<file path="src/rtl/weight_addr_gen.sv">
// weight_addr_gen
// ---------------------------------------------------------------------------
// Generates the weight-fetch address stream for one convolution layer.
// The sweep walks kernel, row and column indices (column fastest, then row,
// then kernel). Each beat packs LANES consecutive positions.
//
// Optional feature macro: ADDR_GEN_ABORT_EN
//   When defined, an extra 'abort' input cancels a sweep in LOAD/RUN.
//
// Ports:
//   clock       in   single clock, rising edge
//   reset       in   synchronous, active-high
//   start       in   one-cycle pulse, launches a sweep (only honoured in IDLE)
//   cfg_rows    in   kernel height (count)
//   cfg_cols    in   kernel width (count)
//   cfg_kers    in   number of kernels (count)
//   ready       in   downstream accepts the current beat
//   abort       in   (ADDR_GEN_ABORT_EN only) cancel the running sweep
//   row_out     out  packed row addresses, lane 0 in the low bits
//   col_out     out  packed column addresses
//   ker_out     out  packed kernel addresses
//   lane_mask   out  bit i set when lane i holds a valid position
//   addr_valid  out  beat on the outputs is valid
//   busy        out  high while streaming beats
//   done        out  one-cycle pulse after the final beat is accepted
// ---------------------------------------------------------------------------
module weight_addr_gen #(
  parameter int ADDR_W = 5,
  parameter int LANES  = 4
) (
  input  logic                    clock,
  input  logic                    reset,
  input  logic                    start,
  input  logic [ADDR_W-1:0]       cfg_rows,
  input  logic [ADDR_W-1:0]       cfg_cols,
  input  logic [ADDR_W-1:0]       cfg_kers,
  input  logic                    ready,
`ifdef ADDR_GEN_ABORT_EN
  input  logic                    abort,
`endif
  output logic [ADDR_W*LANES-1:0] row_out,
  output logic [ADDR_W*LANES-1:0] col_out,
  output logic [ADDR_W*LANES-1:0] ker_out,
  output logic [LANES-1:0]        lane_mask,
  output logic                    addr_valid,
  output logic                    busy,
  output logic                    done
);

  localparam int VEC_W = ADDR_W * LANES;

  typedef enum logic [1:0] {IDLE, LOAD, RUN, FIN} state_t;

  state_t            state_reg;
  logic [ADDR_W-1:0] rows_reg;
  logic [ADDR_W-1:0] cols_reg;
  logic [ADDR_W-1:0] kers_reg;
  logic [ADDR_W-1:0] cur_r_reg;
  logic [ADDR_W-1:0] cur_c_reg;
  logic [ADDR_W-1:0] cur_k_reg;
  // Set when the beat currently on the outputs contains the final position.
  logic              last_reg;

  // Next beat, built combinationally from the cursor.
  logic [VEC_W-1:0]  beat_row;
  logic [VEC_W-1:0]  beat_col;
  logic [VEC_W-1:0]  beat_ker;
  logic [LANES-1:0]  beat_mask;
  logic [ADDR_W-1:0] walk_r;
  logic [ADDR_W-1:0] walk_c;
  logic [ADDR_W-1:0] walk_k;
  logic              beat_last;

  logic              abort_hit;
  logic              cfg_zero;
  logic              load_en;

`ifdef ADDR_GEN_ABORT_EN
  assign abort_hit = abort;
`else
  assign abort_hit = 1'b0;
`endif

  assign cfg_zero = (rows_reg == '0) || (cols_reg == '0) || (kers_reg == '0);

  // A new beat is registered when LOAD starts a non-empty sweep, or when the
  // current RUN beat is accepted and more positions remain.
  assign load_en = !abort_hit &&
                   (((state_reg == LOAD) && !cfg_zero) ||
                    ((state_reg == RUN) && ready && !last_reg));

  // Walk the cursor through LANES positions. Once the walk has stepped past
  // the final position (k == kers) it freezes there, so the kernel index never
  // grows beyond kers and the remaining lanes read as empty.
  always_comb begin
    walk_r    = cur_r_reg;
    walk_c    = cur_c_reg;
    walk_k    = cur_k_reg;
    beat_row  = '0;
    beat_col  = '0;
    beat_ker  = '0;
    beat_mask = '0;
    for (int i = 0; i < LANES; i++) begin
      if (walk_k < kers_reg) begin
        beat_row[i*ADDR_W +: ADDR_W] = walk_r;
        beat_col[i*ADDR_W +: ADDR_W] = walk_c;
        beat_ker[i*ADDR_W +: ADDR_W] = walk_k;
        beat_mask[i]                 = 1'b1;
        if ((walk_c + ADDR_W'(1)) == cols_reg) begin
          walk_c = '0;
          if ((walk_r + ADDR_W'(1)) == rows_reg) begin
            walk_r = '0;
            walk_k = walk_k + ADDR_W'(1);
          end else begin
            walk_r = walk_r + ADDR_W'(1);
          end
        end else begin
          walk_c = walk_c + ADDR_W'(1);
        end
      end
    end
    // Having walked past the final position means this beat ends the sweep.
    beat_last = (walk_k == kers_reg);
  end

  always_ff @(posedge clock) begin
    if (reset) begin
      state_reg  <= IDLE;
      rows_reg   <= '0;
      cols_reg   <= '0;
      kers_reg   <= '0;
      cur_r_reg  <= '0;
      cur_c_reg  <= '0;
      cur_k_reg  <= '0;
      last_reg   <= 1'b0;
      row_out    <= '0;
      col_out    <= '0;
      ker_out    <= '0;
      lane_mask  <= '0;
      addr_valid <= 1'b0;
      busy       <= 1'b0;
      done       <= 1'b0;
    end else begin
      case (state_reg)
        IDLE: begin
          done <= 1'b0;
          if (start) begin
            rows_reg  <= cfg_rows;
            cols_reg  <= cfg_cols;
            kers_reg  <= cfg_kers;
            cur_r_reg <= '0;
            cur_c_reg <= '0;
            cur_k_reg <= '0;
            state_reg <= LOAD;
          end
        end
        LOAD: begin
          if (abort_hit) begin
            state_reg <= IDLE;
          end else if (cfg_zero) begin
            // Empty sweep: no beats, just the completion pulse.
            done      <= 1'b1;
            state_reg <= FIN;
          end else begin
            addr_valid <= 1'b1;
            busy       <= 1'b1;
            state_reg  <= RUN;
          end
        end
        RUN: begin
          if (abort_hit) begin
            addr_valid <= 1'b0;
            lane_mask  <= '0;
            busy       <= 1'b0;
            state_reg  <= IDLE;
          end else if (ready && last_reg) begin
            addr_valid <= 1'b0;
            lane_mask  <= '0;
            busy       <= 1'b0;
            done       <= 1'b1;
            state_reg  <= FIN;
          end
        end
        FIN: begin
          done      <= 1'b0;
          state_reg <= IDLE;
        end
        default: state_reg <= IDLE;
      endcase

      if (load_en) begin
        row_out   <= beat_row;
        col_out   <= beat_col;
        ker_out   <= beat_ker;
        lane_mask <= beat_mask;
        cur_r_reg <= walk_r;
        cur_c_reg <= walk_c;
        cur_k_reg <= walk_k;
        last_reg  <= beat_last;
      end
    end
  end

endmodule

</file>
<file path="config.mk">
export PLATFORM = asap7
export DESIGN_NAME = weight_addr_gen
export DESIGN_NICKNAME = d
export VERILOG_FILES = /design/src/rtl/weight_addr_gen.sv
export SDC_FILE = /design/constraint.sdc
export NUM_CORES = 1
export LEC_CHECK = 0
export BUFFER_PORTS_ARGS = -buffer_cell BUFx3_ASAP7_75t_R
export CAP_MARGIN = 20
export CORE_MARGIN = 1
export CORE_UTILIZATION = 55
export CORNER = WC
export CTS_CLUSTER_DIAMETER = 40
export DETAILED_ROUTE_END_ITERATION = 7
export HOLD_SLACK_MARGIN = 15.0
export MAX_ROUTING_LAYER = M5
export PLACE_DENSITY_LB_ADDON = 0.05
export SLEW_MARGIN = 20
export SYNTH_ARGS = -nofsm -noshare
export SYNTH_HDL_FRONTEND = slang
export SYNTH_SLANG_ARGS = --single-unit
</file>
<file path="constraint.sdc">
# times in ps, capacitances in fF
create_clock -name clock -period 1270 [get_ports clock]
set_clock_uncertainty 20 [all_clocks]
set_input_delay 254 -clock clock [delete_from_list [all_inputs] [get_ports clock]]
set_output_delay 254 -clock clock [all_outputs]
set_load 1 [all_outputs]
</file>
; Word-level counts from Yosys, hierarchy flattened
; Cells that the tools add are included.
[classes]
n_addsub = 12
magnitude_cmp = 4
n_mux = 66
n_eq_ne = 16
n_reduce_logical = 25
[ops]
columns = op, count
row1 = two-way mux 5 bit, 49
row2 = "adder 5 x 1 -> 5 bit, second input constant", 12
row3 = equality test 5 bit, 9
row4 = less-than comparator 5 bit, 4
row5 = logical NOT 5 bit, 3
row6 = two-way mux 4 bit, 3
row7 = AND reduction 2 bit, 5
row8 = nonzero test 2 bit, 5
row9 = two-way mux 1 bit, 9
row10 = one-hot mux 2 bit (4 select lines), 1
row11 = "!= test 2 bit, second input constant", 3
row12 = "equality test 2 bit, second input constant", 2
row13 = logical AND 1 bit, 4
row14 = two-way mux 2 bit, 2
row15 = logical OR 1 bit, 3
row16 = one-hot mux 1 bit (3 select lines), 1
row17 = AND reduction 3 bit, 1
row18 = "equality test 2 x 1 -> 1 bit, second input constant", 1
row19 = logical NOT 1 bit, 2
row20 = logical NOT 2 bit, 1
row21 = "!= test 2 x 1 -> 1 bit, second input constant", 1
row22 = one-hot mux 1 bit (2 select lines), 1
row23 = OR reduction 2 bit, 1
[totals]
inputBits = 19
reg_bits = 99
elab_cells = 137

; Logic depth before layout (Yosys ltp)
; Gate-level depths: netlist of run 1.
[depth]
ltp_word = 21
depth_mapped = 29

; Worst setup path after synthesis of run 1
; OpenSTA, ideal clock, no wires.
[synth_path]
path_kind = flip-flop to flip-flop
startpoint = register cur_k_reg[4]
endpoint = register last_reg
stages_incl_launch_ff = 28
period_less_slack_ps = 1440.1
setup_time_ps = 8.2
arrival_ps = 1411.9
slack_ps = -170.1
t_required_ps = 1241.8
cell_sequence = DFFHQNx1 > INVx2 > AO222x2 > AO21x1 > BUFx6f > AND3x1 > OR3x2 > OA211x2 > OR4x1 > OR5x1 > BUFx3 > AO32x1 > XOR2x2 > XNOR2x1 > AND5x1 > AO22x1 > BUFx3 > OA21x2 > OR3x1 > XNOR2x2 > OR3x1 > AO21x1 > BUFx3 > OA33x2 > XNOR2x1 > OA211x2 > AO32x1 > BUFx3
[synth_between]
elab_chain_cells = 18
word_cells_on_any_way = 45
[synth_rtl]
columns = item, line_no
row1 = start: declaration, 60  ; logic [ADDR_W-1:0] cur_k_reg;
row2 = start signal: assignment, 198  ; cur_k_reg <= walk_k;
row3 = less-than comparator 5 bit, 104  ; if (walk_k < kers_reg) begin
row4 = two-way mux 5 bit, 104
row5 = adder 5 x 1 -> 5 bit, "111, 115"
row6 = equality test 5 bit, 111  ; if ((walk_r + ADDR_W'(1)) == rows_reg) begin
row7 = two-way mux 5 bit, 111
row8 = two-way mux 5 bit, 109  ; if ((walk_c + ADDR_W'(1)) == cols_reg) begin
row9 = two-way mux 5 bit, 104
row10 = adder 5 x 1 -> 5 bit, "111, 115"
row11 = (+2 left out), n/a
row12 = two-way mux 5 bit, 109
row13 = two-way mux 5 bit, 104
row14 = adder 5 x 1 -> 5 bit, 111
row15 = equality test 5 bit, 111
row16 = two-way mux 5 bit, 111
row17 = two-way mux 5 bit, 109
row18 = two-way mux 5 bit (*), 104
row19 = equality test 5 bit (*), 123  ; beat_last = (walk_k == kers_reg);
row20 = end signal: assignment, 199  ; last_reg <= beat_last;
row21 = end: declaration, 62  ; logic last_reg;
; Every way passes the cells marked *; elsewhere a longest branch is shown, timed or not.
; A chain may end at the register's enable or synchronous reset.

; Worst setup path in the final report of run 1
[layout_path]
startpoint = register cur_c_reg[1]
endpoint = register last_reg
[layout_between]
elab_chain_cells = 20
word_cells_on_any_way = 46
[layout_rtl]
columns = item, line_no
row1 = start: declaration, 59  ; logic [ADDR_W-1:0] cur_c_reg;
row2 = start signal: assignment, 197  ; cur_c_reg <= walk_c;
row3 = adder 5 x 1 -> 5 bit, "109, 118"
row4 = equality test 5 bit, 109
row5 = two-way mux 5 bit, 109
row6 = two-way mux 5 bit, 104
row7 = adder 5 x 1 -> 5 bit, "111, 115"
row8 = equality test 5 bit, 111
row9 = two-way mux 5 bit, 111
row10 = two-way mux 5 bit, 109
row11 = (+4 left out), n/a
row12 = two-way mux 5 bit, 109
row13 = two-way mux 5 bit, 104
row14 = adder 5 x 1 -> 5 bit, 111
row15 = equality test 5 bit, 111
row16 = two-way mux 5 bit, 111
row17 = two-way mux 5 bit, 109
row18 = two-way mux 5 bit (*), 104
row19 = equality test 5 bit (*), 123
; Marks and branches as above.

==> results of run 1 <==
logic make-up after synthesis:
logic type / count (synthesis)
xor+xnor: 72
fa+ha+maj: 2
buf+inv: 208
simple gates: 370
compound gates: 306
flops: 99
through the flow:
stage	instance area, sq um	util, %	instances
final	156	69.7	1465
after CTS	154	68.8	1454
after global placement	149	66.7	1419
after detailed placement	150	66.8	1421
after floorplan	126	-	1057
after global routing	156	69.7	1465
power breakdown:
group          internal (mW)  switching, mW  leakage, nW
clock                 0.0200         0.0289         37.5
combinational          0.108          0.109         2040
sequential            0.0804        0.00391          255
worst max-delay path by stage:
stage | slack (ps) | to | depth (start not counted) | startpoint
4_1_cts | -122 | last_reg | 26 | cur_c_reg[1]
2_1_floorplan | -148 | last_reg | 25 | cur_k_reg[4]
3_5_place_dp | -138 | last_reg | 24 | cur_c_reg[1]
5_1_grt | -157 | last_reg | 26 | cur_c_reg[1]
3_3_place_gp | -128 | cur_r_reg[4] | 25 | cur_c_reg[1]
6_report | -133 | last_reg | 26 | cur_c_reg[1]
cell usage in the layout (no fill, tap or decap), types with 12 or more instances in the layout:
| master | n |
|---|---|
| BUFx2_ASAP7_75t_R | 242 |
| BUFx3_ASAP7_75t_R | 114 |
| INVx1_ASAP7_75t_R | 107 |
| DFFHQNx1_ASAP7_75t_R | 99 |
| OR3x1_ASAP7_75t_R | 82 |
| OA21x2_ASAP7_75t_R | 81 |
| NOR2x1_ASAP7_75t_R | 62 |
| AND2x2_ASAP7_75t_R | 59 |
| XNOR2x2_ASAP7_75t_R | 55 |
| OA211x2_ASAP7_75t_R | 48 |
| NAND2x1_ASAP7_75t_R | 47 |
| AO21x1_ASAP7_75t_R | 38 |
| OR4x1_ASAP7_75t_R | 26 |
| AND3x1_ASAP7_75t_R | 24 |
| OAI22x1_ASAP7_75t_R | 21 |
| OAI21x1_ASAP7_75t_R | 20 |
| AOI21x1_ASAP7_75t_R | 17 |
| BUFx6f_ASAP7_75t_R | 17 |
| OR2x2_ASAP7_75t_R | 16 |
| AND4x1_ASAP7_75t_R | 14 |
| XOR2x2_ASAP7_75t_R | 12 |
worst register-to-register path, stage by stage (launching register included):
cell and delay, ps:
DFFHQNx1_ASAP7_75t_R 115, BUFx6f_ASAP7_75t_R 43, XOR2x2_ASAP7_75t_R 39, OR3x1_ASAP7_75t_R 45, AO31x2_ASAP7_75t_R 44, AO221x1_ASAP7_75t_R 62
OR5x1_ASAP7_75t_R 95, NAND2x1_ASAP7_75t_R 35, AO221x1_ASAP7_75t_R 59, BUFx2_ASAP7_75t_R 37, OAI21x1_ASAP7_75t_R 32, OR4x1_ASAP7_75t_R 68
AO21x1_ASAP7_75t_R 43, MAJx2_ASAP7_75t_R 51, AOI21x1_ASAP7_75t_R 32, AOI211x1_ASAP7_75t_R 44, BUFx3_ASAP7_75t_R 43, BUFx3_ASAP7_75t_R 34
OR3x1_ASAP7_75t_R 43, OA211x2_ASAP7_75t_R 53, OR3x1_ASAP7_75t_R 45, AO22x2_ASAP7_75t_R 48, OR4x1_ASAP7_75t_R 72, OA33x2_ASAP7_75t_R 70
XNOR2x1_ASAP7_75t_R 34, OA211x2_ASAP7_75t_R 53, AO32x1_ASAP7_75t_R 43
repair_timing:
action                     in CTS  in global routing
gates cloned                    1                  0
setup buffers                  17                 11
hold buffers                    0                  0
setup endpoints to repair      26                 26
pin swaps                      47                 30
resized for setup              20                 15
per-layer routing:
layer	up-vias	track usage [%]	wire, um
M7	-	-	0
M6	0	-	0
M5	0	2.18	56
M4	76	2.56	339
M3	699	27.6	1630
M2	5865	31.8	1280
M1	4283	-	-
layout make-up:
type / instances / area (sq um)
Inverter: 112 / 4.97
Sequential cell: 99 / 28.9
Fill cell: 1276 / 67.8
Clock buffer: 11 / 1.47
Clock inverter: 5 / 0.991
Tap cell: 110 / 3.21
Timing Repair Buffer: 377 / 30.6
Multi-Input combinational cell: 751 / 85.9
==> impl_metrics.toml, run 1 <==
[logic_synthesis]
synthDominantCellAreaShare_pct = 23.0
synth_comb_area_leader = "compound AO/OA/AOI/OAI gates"
synthTopCellsByCount = "109 x INVx1_ASAP7_75t_R, 99 x DFFHQNx1_ASAP7_75t_R, 83 x OR3x1_ASAP7_75t_R"
ys.flop_type = "DFFHQNx1_ASAP7_75t_R"
ys_warn_count = 1
post_synthesis_net_count = 1076
synthesis.area_per_instance_sq_um = 0.119
synthTopCellsByArea = "DFFHQNx1_ASAP7_75t_R 23%, XNOR2x2_ASAP7_75t_R 7.0%, OA21x2_ASAP7_75t_R 6.5%"
synthDistinctLibCells = 46
synth_fa_ha_area_share_pct = 0.209
synth.largest_area_cell = "DFFHQNx1_ASAP7_75t_R"
asyncSetResetFlopFracSynth_pct = 0
synth_seq_cells = 99
synth.most_common_cell = "INVx1_ASAP7_75t_R"
ys_seq_area_share_pct = 23.0
yosys.area_share.simple_pct = 27.6
synth_xor_xnor_area_share_pct = 9.24
post_synth_inst_count = 1057
syn_area_sq_um = 126
compound_cell_area_share_of_the_yosys_netlist_pct = 30.1

[setup_path]
path_class = "reg2reg"
r2r_setup_slack_ps = -133
worst_r2r_startpoint = "cur_c_reg[1]"
critical_path_source_type = "register"
critical-path-slowest-cell = "DFFHQNx1_ASAP7_75t_R"
critical_path.reg2reg.endpoint = "last_reg"
cp-end-kind = "register"
worst-endpoint-required_ps = 1350
cpPeakStageDelay_ps = 115
crit_fanout = 6
path_buf_inv = 4
reg2reg_depth = 26
critical_path.most_common_cell = "OR3x1_ASAP7_75t_R"
critical_path_arrival_ps = 1483
cpLargestDelayFamily = "compound AO/OA/AOI/OAI gates"

[clock_tree]
path_clk_slew_ps = 51
clock-root-buffer = "BUFx4_ASAP7_75t_R"
cts_max_path_buffers = 2
clock_latency_ps = 103
cts_inserted_buffers = 9
h-tree-depth = 3
tritoncts_num_sinks = 99
tritoncts = "done"

[pwr]
finalPower_uw = 353
power.ir.vdd_worst_mv = 0.959
power.density_nw_per_um2 = 2260
p_leak_nw = 2330

[global_routing]
pin_count_of_the_biggest_net_entering_global_routing = 70
number_of_global_route_vias_before_repair = 9764
globalRoute.totalOverflow = 0
gr-usage-all-layers_pct = 17.2
grt_first_pass_wirelength_mm = 5.03

[cells_and_area]
syn2layout_area_growth_pct = 24.1
finalNetCount = 1369
drive_gt1_share_pct = 53.3
antenna-diode-count = 0
reg_top3 = "col_out: 20 flops, ker_out: 20 flops, row_out: 20 flops"

[die]
die-width_um = 17.1
placeableCoreArea_sq_um = 224
pin_count = 86
floorplan.initialDensity_pct = 56.2
fp.dieArea_sq_um = 293
floorplan.rows = 55
die-height_um = 17.1

[timing]
timing_worst_slew_pin_value_ps = 224
post-route-min-period_ps = 1403
timing_max_transition_violations_final = 0
worst_hold_margin_ps = 64.9
slew_headroom_pct = 30.0
layout_worst_path_cycle_share_pct = 110
report.final.hold_viol_count = 0
setup_viol_count_final = 26
rsz_0062_raised_after_global_routing = "true"
fin_ws_ps = -133
setup_tns_ps = -2374
max_freq_mhz = 713

[worst_hold_path]
hold_path.startpoint = "row_out[9]"
timing.hold.worst.class = "reg2reg"
worst_hold_path.num_cells = 1
hold_path_end = "row_out[9]"

[route]
vias_per_cell = 7.46
final_antenna_net_count = 0
detail_route.wl_per_cell_um = 2.25
via_count = 10923
drt_wl_total_mm = 3.30
drt_iter0_markers = 253
drcViolationCount = 0
drt_first_pass_iters = 4

[place]
buffer_ports.inserted = 85
dp_worst_setup_slack_ps = -138
dpl_wire_length_mm = 2.60
place.gp.congestion = 0.703

[run_status]
violated_checks = "setup timing"
outcome = "finished with violations"

[run]
drv.max_cap_violation_count = 0
Note: power is estimated with default switching activity, not from simulation.
==> run 2, diff against run 1 <==
--- a/config.mk
+++ b/config.mk
@@ -7,7 +7,6 @@
 export LEC_CHECK = 0
 export BUFFER_PORTS_ARGS = -buffer_cell BUFx3_ASAP7_75t_R
 export CAP_MARGIN = 20
-export CORE_MARGIN = 1
 export CORE_UTILIZATION = 55
 export CORNER = WC
 export CTS_CLUSTER_DIAMETER = 40
@@ -15,6 +14,7 @@
 export HOLD_SLACK_MARGIN = 15.0
 export MAX_ROUTING_LAYER = M5
 export PLACE_DENSITY_LB_ADDON = 0.05
+export SETUP_SLACK_MARGIN = 50.0
 export SLEW_MARGIN = 20
 export SYNTH_ARGS = -nofsm -noshare
 export SYNTH_HDL_FRONTEND = slang
==> run 2 against run 1 <==
Effect of this change:
- the flow still finishes with violations (setup timing)
- cell count up 1.0%
- utilization rose by 0.43 points
- sequential power barely moved
==> impl_metrics.toml, run 2 (synthesized netlist as in run 1, its figures left out) <==
[run_status]
outcome = "finished with violations"
violated_checks = "setup timing"

[place]
buffer_ports.inserted = 85
dpl_wire_length_mm = 2.62
placed_cell_area_sq_um = 150
place.gp.congestion = 0.713
dp_cells = 1430

[die]
floorplan.rows = 55
die-width_um = 17.1
fp.dieArea_sq_um = 293
floorplan.initialDensity_pct = 56.2
pin_count = 86
die-height_um = 17.1
placeableCoreArea_sq_um = 224

[timing]
fin_ws_ps = -153
post-route-min-period_ps = 1423
slew_headroom_pct = 30.4
rsz_0062_raised_after_global_routing = "true"
layout_worst_path_cycle_share_pct = 112
timing_max_transition_violations_final = 0
worst_hold_margin_ps = 65.7
timing_worst_slew_pin_value_ps = 223
report.final.hold_viol_count = 0
max_freq_mhz = 703
setup_viol_count_final = 26

[cells_and_area]
syn2layout_area_growth_pct = 24.8
drive_gt1_share_pct = 53.6
filler_cell_count = 1278
layout.cells.most_common_list = "245 x BUFx2_ASAP7_75t_R, 124 x BUFx3_ASAP7_75t_R, 107 x INVx1_ASAP7_75t_R"
design_area_sq_um = 157
stdcell_count = 1480
antenna-diode-count = 0
reg_top3 = "col_out: 20 flops, ker_out: 20 flops, row_out: 20 flops"
layout_commonest_cell = "BUFx2_ASAP7_75t_R"
fin_util_pct = 70.1
finalNetCount = 1385

[route]
detail_route.wl_per_cell_um = 2.27
vias_per_cell = 7.50
wl_m4_um = 346
drt_wl_total_mm = 3.36
drcViolationCount = 0
via_count = 11096
drt_first_pass_iters = 4
final_antenna_net_count = 0
drt_iter0_markers = 204
wl_m3_mm = 1.64
wl_m2_mm = 1.29

[setup_path]
critical_path_arrival_ps = 1482
critical_path_source_type = "register"
crit_fanout = 6
r2r_setup_slack_ps = -153
path_class = "reg2reg"
cp-end-kind = "register"
worst-endpoint-required_ps = 1329

[clock_tree]
cts_max_path_buffers = 2
tritoncts_num_sinks = 99
clock-root-buffer = "BUFx4_ASAP7_75t_R"
cts_inserted_buffers = 9
clock_latency_ps = 105
h-tree-depth = 3
tritoncts = "done"
path_clk_slew_ps = 53

[global_routing]
number_of_global_route_vias_before_repair = 9915
pin_count_of_the_biggest_net_entering_global_routing = 70
gr-usage-all-layers_pct = 17.4
globalRoute.totalOverflow = 0
grt_first_pass_wirelength_mm = 5.11

[worst_hold_path]
timing.hold.worst.class = "reg2reg"

[pwr]
power.density_nw_per_um2 = 2250
power.ir.vdd_worst_mv = 0.960
p_leak_nw = 2370

[run]
drv.max_cap_violation_count = 0
==> run 2: cell count changes in the layout (fill, tap and decap cells not counted), moves of 2 or more <==
cell / before / now
BUFx6f_ASAP7_75t_R: 17 / 21
INVx6_ASAP7_75t_R: 1 / 3
BUFx2_ASAP7_75t_R: 242 / 245
BUFx3_ASAP7_75t_R: 114 / 124
==> run 2: layer usage <==
metal	global-route usage (%)	share of wire, %
M2	32.7	38
M3	27.1	49
M4	2.22	10
M5	2.97	2.4
M6	-	0
M7	-	0
==> run 2: worst max-delay path: stages, from the launching register on <==
cell	delay [ps]
DFFHQNx1_ASAP7_75t_R	112
BUFx3_ASAP7_75t_R	46
XOR2x2_ASAP7_75t_R	40
OR3x1_ASAP7_75t_R	48
AO31x2_ASAP7_75t_R	42
BUFx3_ASAP7_75t_R	34
AO221x1_ASAP7_75t_R	51
OR5x1_ASAP7_75t_R	90
AND3x1_ASAP7_75t_R	39
AO221x1_ASAP7_75t_R	58
BUFx3_ASAP7_75t_R	34
OAI21x1_ASAP7_75t_R	42
BUFx3_ASAP7_75t_R	42
OR3x1_ASAP7_75t_R	32
OAI21x1_ASAP7_75t_R	38
OA21x2_ASAP7_75t_R	55
OA21x2_ASAP7_75t_R	45
OR3x1_ASAP7_75t_R	69
OR3x1_ASAP7_75t_R	58
OR4x1_ASAP7_75t_R	52
OA211x2_ASAP7_75t_R	57
OA22x2_ASAP7_75t_R	47
AO21x2_ASAP7_75t_R	47
BUFx6f_ASAP7_75t_R	32
OR4x1_ASAP7_75t_R	50
OA21x2_ASAP7_75t_R	32
XNOR2x2_ASAP7_75t_R	44
AO32x1_ASAP7_75t_R	36
==> run 2: path summary, 6_finish.rpt <==
| kind | cells after the start | to | start |
|---|---|---|---|
| worst min-delay path | 1 | row_out[9] | row_out[9] |
| worst max register to register | 27 | last_reg | cur_c_reg[1] |
| worst min register to register | 1 | row_out[9] | row_out[9] |
| worst max-delay path | 27 | last_reg | cur_c_reg[1] |
==> run 2: area by class of cell <==
type                       count  area [sq um]  area share (%)
sequential                    99          28.9            18.4
inverter                     112          4.97            3.17
clock buffer                  11          1.47           0.938
clock inverter                 4         0.700           0.446
multi-input combinational    751          85.6            54.5
timing repair buffer         393          32.1            20.5
tap                          110          3.21            2.04
==> run 2: power by group <==
part / total [mW] / switching (mW) / leakage, nW / internal [mW]
Clock: 0.0476 / 0.0281 / 35.4 / 0.0195
Sequential: 0.0845 / 0.00385 / 255 / 0.0803
Combinational: 0.221 / 0.109 / 2080 / 0.110
Total: 0.353 / 0.141 / 2370 / 0.209
==> run 2: stage by stage <==
step                TNS, ps  worst slack [ps]  power, mW
global route          -3525              -170      0.363
global placement      -3008              -149      0.292
detailed placement    -3125              -154      0.293
floorplan             -1960              -148      0.238
finish                -3122              -153      0.353
CTS                   -2493              -126      0.348
==> run 2: what timing repair did <==
| action | in CTS | in global routing |
|---|---|---|
| pin swaps | 52 | 11 |
| hold endpoints to repair | 0 | 0 |
| setup endpoints to repair | 26 | 26 |
| resized for setup | 23 | 13 |
| cloned | 1 | 0 |
| hold buffers | 0 | 0 |
| setup buffers | 26 | 8 |
